**src/rtl/uart_echo_if.sv**
```systemverilog
// FIFO-side handshake bundle for uart_echo_engine: rx FIFO head/pop and
// tx FIFO full/push. The engine uses the slave modport, and the FIFO side
// uses the master modport.
interface uart_echo_if #(
  parameter int DATA_W = 8
);
  logic              i_rx_empty;
  logic [DATA_W-1:0] i_rd_data;
  logic [2:0]        i_err;
  logic              o_rd_uart;
  logic              i_tx_full;
  logic              o_wr_uart;
  logic [DATA_W-1:0] o_wr_data;

  modport slave (
    input  i_rx_empty, i_rd_data, i_err, i_tx_full,
    output o_rd_uart, o_wr_uart, o_wr_data
  );

  modport master (
    output i_rx_empty, i_rd_data, i_err, i_tx_full,
    input  o_rd_uart, o_wr_uart, o_wr_data
  );
endinterface

```
**src/rtl/uart_echo_engine.sv**
```systemverilog
// uart_echo_engine: pops words from the uart rx FIFO, transforms them
// (pass / add INC / invert / bit-reverse) and pushes the result to the tx FIFO.
// It also keeps rx, tx and error statistics.
// Optional macro UART_ECHO_DROP_ERR_EN: when it is defined, words that arrive
// with error flags are counted and then discarded instead of being echoed.
//
// state | meaning
// IDLE  | waiting for i_en and a non-empty rx FIFO
// XFORM | pop strobe high, transform computed into result register
// SEND  | waiting for tx FIFO space, then push
// DONE  | push strobe high, return to IDLE (lets the pop settle)
module uart_echo_engine #(
  parameter int DATA_W = 8,
  parameter int INC    = 1,
  parameter int CNT_W  = 16
) (
  input  logic              i_clk,
  input  logic              i_reset_n,
  input  logic              i_en,
  input  logic [1:0]        i_mode,
  input  logic              i_clr,
  uart_echo_if.slave        fifo,
  output logic [DATA_W-1:0] o_last_rx,
  output logic [DATA_W-1:0] o_last_tx,
  output logic [CNT_W-1:0]  o_rx_cnt,
  output logic [CNT_W-1:0]  o_tx_cnt,
  output logic [CNT_W-1:0]  o_err_cnt,
  output logic              o_busy
);

  typedef enum logic [1:0] {
    IDLE  = 2'd0,
    XFORM = 2'd1,
    SEND  = 2'd2,
    DONE  = 2'd3
  } state_t;

  state_t            state;
  logic [DATA_W-1:0] data_q;
  logic [DATA_W-1:0] result_q;
  logic [1:0]        mode_q;
`ifdef UART_ECHO_DROP_ERR_EN
  logic              err_q;
`endif

  function automatic logic [DATA_W-1:0] xform(input logic [DATA_W-1:0] d,
                                              input logic [1:0]        m);
    logic [DATA_W-1:0] r;
    r = d;
    case (m)
      2'b00: r = d;
      2'b01: r = d + DATA_W'(INC);
      2'b10: r = ~d;
      default: begin
        for (int i = 0; i < DATA_W; i++) r[i] = d[DATA_W-1-i];
      end
    endcase
    return r;
  endfunction

  // Sequencing FSM with all outputs registered; i_clr overrides counter updates.
  always_ff @(posedge i_clk or negedge i_reset_n) begin
    if (!i_reset_n) begin
      state          <= IDLE;
      data_q         <= '0;
      result_q       <= '0;
      mode_q         <= '0;
`ifdef UART_ECHO_DROP_ERR_EN
      err_q          <= 1'b0;
`endif
      fifo.o_rd_uart <= 1'b0;
      fifo.o_wr_uart <= 1'b0;
      fifo.o_wr_data <= '0;
      o_last_rx      <= '0;
      o_last_tx      <= '0;
      o_rx_cnt       <= '0;
      o_tx_cnt       <= '0;
      o_err_cnt      <= '0;
      o_busy         <= 1'b0;
    end else begin
      fifo.o_rd_uart <= 1'b0;
      fifo.o_wr_uart <= 1'b0;
      case (state)
        IDLE: begin
          if (i_en && !fifo.i_rx_empty) begin
            data_q         <= fifo.i_rd_data;
            o_last_rx      <= fifo.i_rd_data;
            mode_q         <= i_mode;
`ifdef UART_ECHO_DROP_ERR_EN
            err_q          <= (fifo.i_err != 3'b000);
`endif
            fifo.o_rd_uart <= 1'b1;
            o_rx_cnt       <= o_rx_cnt + CNT_W'(1);
            if (fifo.i_err != 3'b000) o_err_cnt <= o_err_cnt + CNT_W'(1);
            o_busy         <= 1'b1;
            state          <= XFORM;
          end
        end
        XFORM: begin
          result_q <= xform(data_q, mode_q);
`ifdef UART_ECHO_DROP_ERR_EN
          if (err_q) begin
            o_busy <= 1'b0;
            state  <= IDLE;
          end else begin
            state  <= SEND;
          end
`else
          state    <= SEND;
`endif
        end
        SEND: begin
          if (!fifo.i_tx_full) begin
            fifo.o_wr_data <= result_q;
            fifo.o_wr_uart <= 1'b1;
            o_last_tx      <= result_q;
            o_tx_cnt       <= o_tx_cnt + CNT_W'(1);
            state          <= DONE;
          end
        end
        default: begin
          o_busy <= 1'b0;
          state  <= IDLE;
        end
      endcase
      if (i_clr) begin
        o_rx_cnt  <= '0;
        o_tx_cnt  <= '0;
        o_err_cnt <= '0;
      end
    end
  end

endmodule

```
**src/flat_wrapper.sv**
```systemverilog
// flat-port wrapper written by rule: the top's interface ports become plain ports
module uart_echo_engine_flat 
#(
  parameter int DATA_W = 8,
  parameter int INC    = 1,
  parameter int CNT_W  = 16
)
  (i_clk, i_reset_n, i_en, i_mode, i_clr, o_last_rx, o_last_tx, o_rx_cnt, o_tx_cnt, o_err_cnt, o_busy, fifo_i_rx_empty, fifo_i_rd_data, fifo_i_err, fifo_i_tx_full, fifo_o_rd_uart, fifo_o_wr_uart, fifo_o_wr_data);
  uart_echo_if #(.DATA_W(DATA_W)) fifo_i ();
  input  logic i_clk;
  input  logic i_reset_n;
  input  logic i_en;
  input  logic [1:0] i_mode;
  input  logic i_clr;
  output logic [DATA_W-1:0] o_last_rx;
  output logic [DATA_W-1:0] o_last_tx;
  output logic [CNT_W-1:0] o_rx_cnt;
  output logic [CNT_W-1:0] o_tx_cnt;
  output logic [CNT_W-1:0] o_err_cnt;
  output logic o_busy;
  input wire logic [$bits(fifo_i.i_rx_empty)-1:0] fifo_i_rx_empty;
  input wire logic [$bits(fifo_i.i_rd_data)-1:0] fifo_i_rd_data;
  input wire logic [$bits(fifo_i.i_err)-1:0] fifo_i_err;
  input wire logic [$bits(fifo_i.i_tx_full)-1:0] fifo_i_tx_full;
  output wire logic [$bits(fifo_i.o_rd_uart)-1:0] fifo_o_rd_uart;
  output wire logic [$bits(fifo_i.o_wr_uart)-1:0] fifo_o_wr_uart;
  output wire logic [$bits(fifo_i.o_wr_data)-1:0] fifo_o_wr_data;
  assign fifo_i.i_rx_empty = fifo_i_rx_empty;
  assign fifo_i.i_rd_data = fifo_i_rd_data;
  assign fifo_i.i_err = fifo_i_err;
  assign fifo_i.i_tx_full = fifo_i_tx_full;
  assign fifo_o_rd_uart = fifo_i.o_rd_uart;
  assign fifo_o_wr_uart = fifo_i.o_wr_uart;
  assign fifo_o_wr_data = fifo_i.o_wr_data;
  uart_echo_engine #(.DATA_W(DATA_W), .INC(INC), .CNT_W(CNT_W)) u_core (.i_clk(i_clk), .i_reset_n(i_reset_n), .i_en(i_en), .i_mode(i_mode), .i_clr(i_clr), .fifo(fifo_i), .o_last_rx(o_last_rx), .o_last_tx(o_last_tx), .o_rx_cnt(o_rx_cnt), .o_tx_cnt(o_tx_cnt), .o_err_cnt(o_err_cnt), .o_busy(o_busy));
endmodule
```
**config.mk**
```make
export PLATFORM = ihp-sg13g2
export DESIGN_NAME = uart_echo_engine_flat
export DESIGN_NICKNAME = d
export VERILOG_FILES = /design/src/rtl/uart_echo_if.sv /design/src/rtl/uart_echo_engine.sv /design/src/flat_wrapper.sv
export SDC_FILE = /design/constraint.sdc
export NUM_CORES = 1
export LEC_CHECK = 0
export BUFFER_PORTS_ARGS = -buffer_cell sg13g2_buf_1
export CAP_MARGIN = 10
export CORE_MARGIN = 20
export CORE_UTILIZATION = 60
export DETAILED_ROUTE_END_ITERATION = 12
export PLACE_DENSITY = 0.84
export SLEW_MARGIN = 20
export SYNTH_ARGS = -nofsm -noshare
export SYNTH_HDL_FRONTEND = slang
export SYNTH_SLANG_ARGS = --single-unit
```
**constraint.sdc**
```tcl
create_clock -name i_clk -period 2 [get_ports i_clk]
set_input_delay 0.4 -clock i_clk [delete_from_list [all_inputs] [get_ports i_clk]]
set_output_delay 0.4 -clock i_clk [all_outputs]
set_load 0.05 [all_outputs]
```
==> run summary <==
GR Util Metal2 = 0.2238
Num ports = 94
Slew Limit Fails = 0
Power Density = 589.6 nW/um2
PortBufs = 93
Total track usage = 0.08277
Routing usage on Metal3 = 0.1194
Failing checks = max-fanout violations
Yosys synthesis warning count = 1
Via total after detailed routing = 3350
Clk_skew = 0.003222 ns
First-pass GRT wire length = 22080 um
Max frequency = 717.2 MHz
Die area = 23180 um2
Post-layout minimum cycle time = 1.394 ns
Detailed Route WL = 13820 um
Post-synthesis compound-gate area fraction = 0.07944
Setup crit start kind = flip-flop
DP HPWL = 10960 um
Slew @ Worst Pin = 0.3836 ns
Metal2 Wirelength = 7627 um
Max VDD drop = 6.288 mV
Number of global-route vias before repair = 3328
Clock power share = 0.196
Cts hold-fix bufs = 0
Min Hold Slack = 0.2281 ns
Row cnt = 28
Metal4 wire len = 387 um
Diode count = 0
Root buffer cell = buf_4
Starting Density = 0.6386
Antenna violations before repair = 0
Cell Area, Synth = 7559 um2
Crit-path max FO = 8
Combinational Power Share = 0.257
Xor-xnor portion of the synthesized cell area = 0.04225
Final Hold Fails = 0
Sequential-to-total area share from yosys stat = 0.5120
Status = finished with violations
CP Capture Type = flip-flop
Internal power = 3591 uW
TritonCTS Sinks = 79
Final setup margin = 0.6056 ns
Largest net degree at the start of global routing = 17
Hold WC Path Type = in -> reg
CP Class = reg -> reg
Clock Tree Buf Depth = 2
Most used routing layer = Metal2
Core area = 11840 um2
Fraction of layout cells with a size suffix above 1 = 0.05000
Total congestion overflow = 0
Skew-Pair Late Insertion Delay = 0.33 ns
Slowest cell on crit path = nand4_1
Largest family of logic cells by synthesized area = simple AND/OR/NAND/NOR gates
Crit-path max cell delay = 0.29 ns
DRT iter0 DRCs = 203
Area of placed instances = 8165 um2
Setup repair bufs after CTS = 0
Endpoints failing setup = 0
DRT Pass-1 Iters = 7
Antenna viol nets, final = 0
Drc violations = 0
Dpl ws = 0.3843 ns
Synth Instances = 429
Synth unique cells = 32
Crit path required time = 2.20 ns
Setup slack, reg-to-reg = 0.61 ns
Relative slew slack = 0.8470
Net Sw Frac = 0.2887
Cells along the critical path = buf_1, nor2b_1, nand4_1, buf_1, or3_1, a21oi_1
Psw = 1457 uW
Post-Syn Nets = 448
Area Growth Syn to Fin = 13.27%
H-Tree Depth = 4
Worst EP arrival = 1.59 ns
Cts repair resizes = 0
Leakage = 0.2539 uW
Synthesized area per cell = 17.62 um2
Clock transition at path regs = 0.03 ns
Chip Height = 152.2 um
Fin crit share = 0.6972
Reg power frac = 0.547
TritonCTS Buffers = 17
Routed length on Metal3 = 5776 um
Simple-Gate Fraction of Synth Area = 0.2259
Tap cell count = 0
DR vias/cell = 6.204
Nets = 560
GR Layer Usage Metal4 = 0.0007865
Portion of netlist area occupied by mux cells = 0.08161
Setup_tns = 0 ns
CTS tree = built
Top FF cell, synth = dfrbpq_1
CP dominant cell by count = buf_1
GP Congestion = 0.5725
Yosys reg bits = 79
Avg WL per Cell = 25.60 um
Die span in x = 152.2 um
Post-layout util = 0.7233
# Max-Cap Violations = 0
Max-fanout violation count = 1
Final Cell Area = 8562 um2
RSZ-0062 raised after global routing = no
-- per-stage QoR --
step / std cells / power (uW)
CTS: 540 / 5080
global route: 540 / 5251
global placement: 522 / 4038
floorplan: 429 / 3818
finish: 540 / 5048
detailed placement: 522 / 4082
-- cell usage after synthesis (13+ instances only) --
master	number	area, um2
dfrbpq_1	79	3870
nor2_1	43	312.1
mux2_1	34	616.9
o21ai_1	33	299.4
a21oi_1	22	199.6
buf_1	22	159.7
nand2_1	19	137.9
nand3_1	19	172.4
or3_1	17	215.9
nand4_1	15	163.3
nor2b_1	15	136.1
inv_1	14	76.20
buf_2	13	117.9
-- registers in the layout, summed over array words and instances, names as in the netlist --
name and flops:
u_core.o_busy 1, u_core.o_tx_cnt 16, u_core.o_rx_cnt 16, u_core.o_err_cnt 16, u_core.fifo.o_wr_uart 1, u_core.fifo.o_rd_uart 1, u_core.state 2, u_core.fifo.o_wr_data 8
u_core.o_last_rx 8, u_core.mode_q 2, u_core.result_q 8
-- final timing paths --
| check | endpoint | cells after the start | from |
|---|---|---|---|
| max | u_core.o_tx_cnt[13] | 6 | u_core.state[0] |
| min | u_core.mode_q[1] | 3 | i_mode[1] |
| max reg2reg | u_core.o_tx_cnt[13] | 6 | u_core.state[0] |
| min reg2reg | u_core.result_q[6] | 2 | u_core.result_q[6] |
| max in group asynchronous | u_core.o_rx_cnt[4] | 4 | i_reset_n |
| min in group asynchronous | u_core.o_last_rx[0] | 1 | i_reset_n |
-- power groups by stage --
| stage | clock network, uW | registers, uW | logic (uW) |
|---|---|---|---|
| final | 992 | 2760 | 1300 |
| after global routing | 1060 | 2790 | 1390 |
| after CTS | 1010 | 2760 | 1300 |
| after detailed placement | 0 | 2780 | 1300 |
| after global placement | 0 | 2770 | 1260 |
| after floorplan | 0 | 2970 | 844 |
-- metal layers --
metal | share of wire | vias to the layer above
Metal4 | 0.028 | 5
Metal1 | - | 1772
Metal5 | 0.0022 | -
Metal3 | 0.42 | 88
Metal2 | 0.55 | 1485
-- final cells by class --
type	instances	area (um2)
sequential	79	3870
fill	518	3275
multi-input combinational	296	3244
timing repair buffer	133	974.3
clock buffer	17	391.9
inverter	14	76.20
clock inverter	1	5.443
-- worst max-delay path, delay by kind of cell (launching register included) --
kind | cells | cell delay (ns)
DFF | 1 | 0.24
buffers and inverters | 2 | 0.35
AOI/OAI and AO/OA | 1 | 0.09
and+or+nand+nor | 3 | 0.59
-- cell usage in the layout, fill, tap and decap left out, types with 3 or more instances in the layout --
cell / n
nand2_1: 19
buf_1: 131
nor2_1: 43
a21oi_1: 22
and4_1: 5
buf_8: 16
nand4_1: 15
or2_1: 3
o21ai_1: 33
xor2_1: 11
xnor2_1: 11
a22oi_1: 3
dfrbpq_1: 79
inv_1: 15
mux2_1: 34
or3_1: 17
a221oi_1: 3
nand2b_1: 8
nor4_1: 5
nor3_1: 10
nor2b_1: 15
nand3_1: 19
and2_1: 6
nor4_2: 5
-- logic make-up after synthesis --
group / Yosys count
compound gates: 63
xor+xnor: 22
buf+inv: 54
flops: 79
mux: 34
simple gates: 177
(Power assumes the default switching activity.)
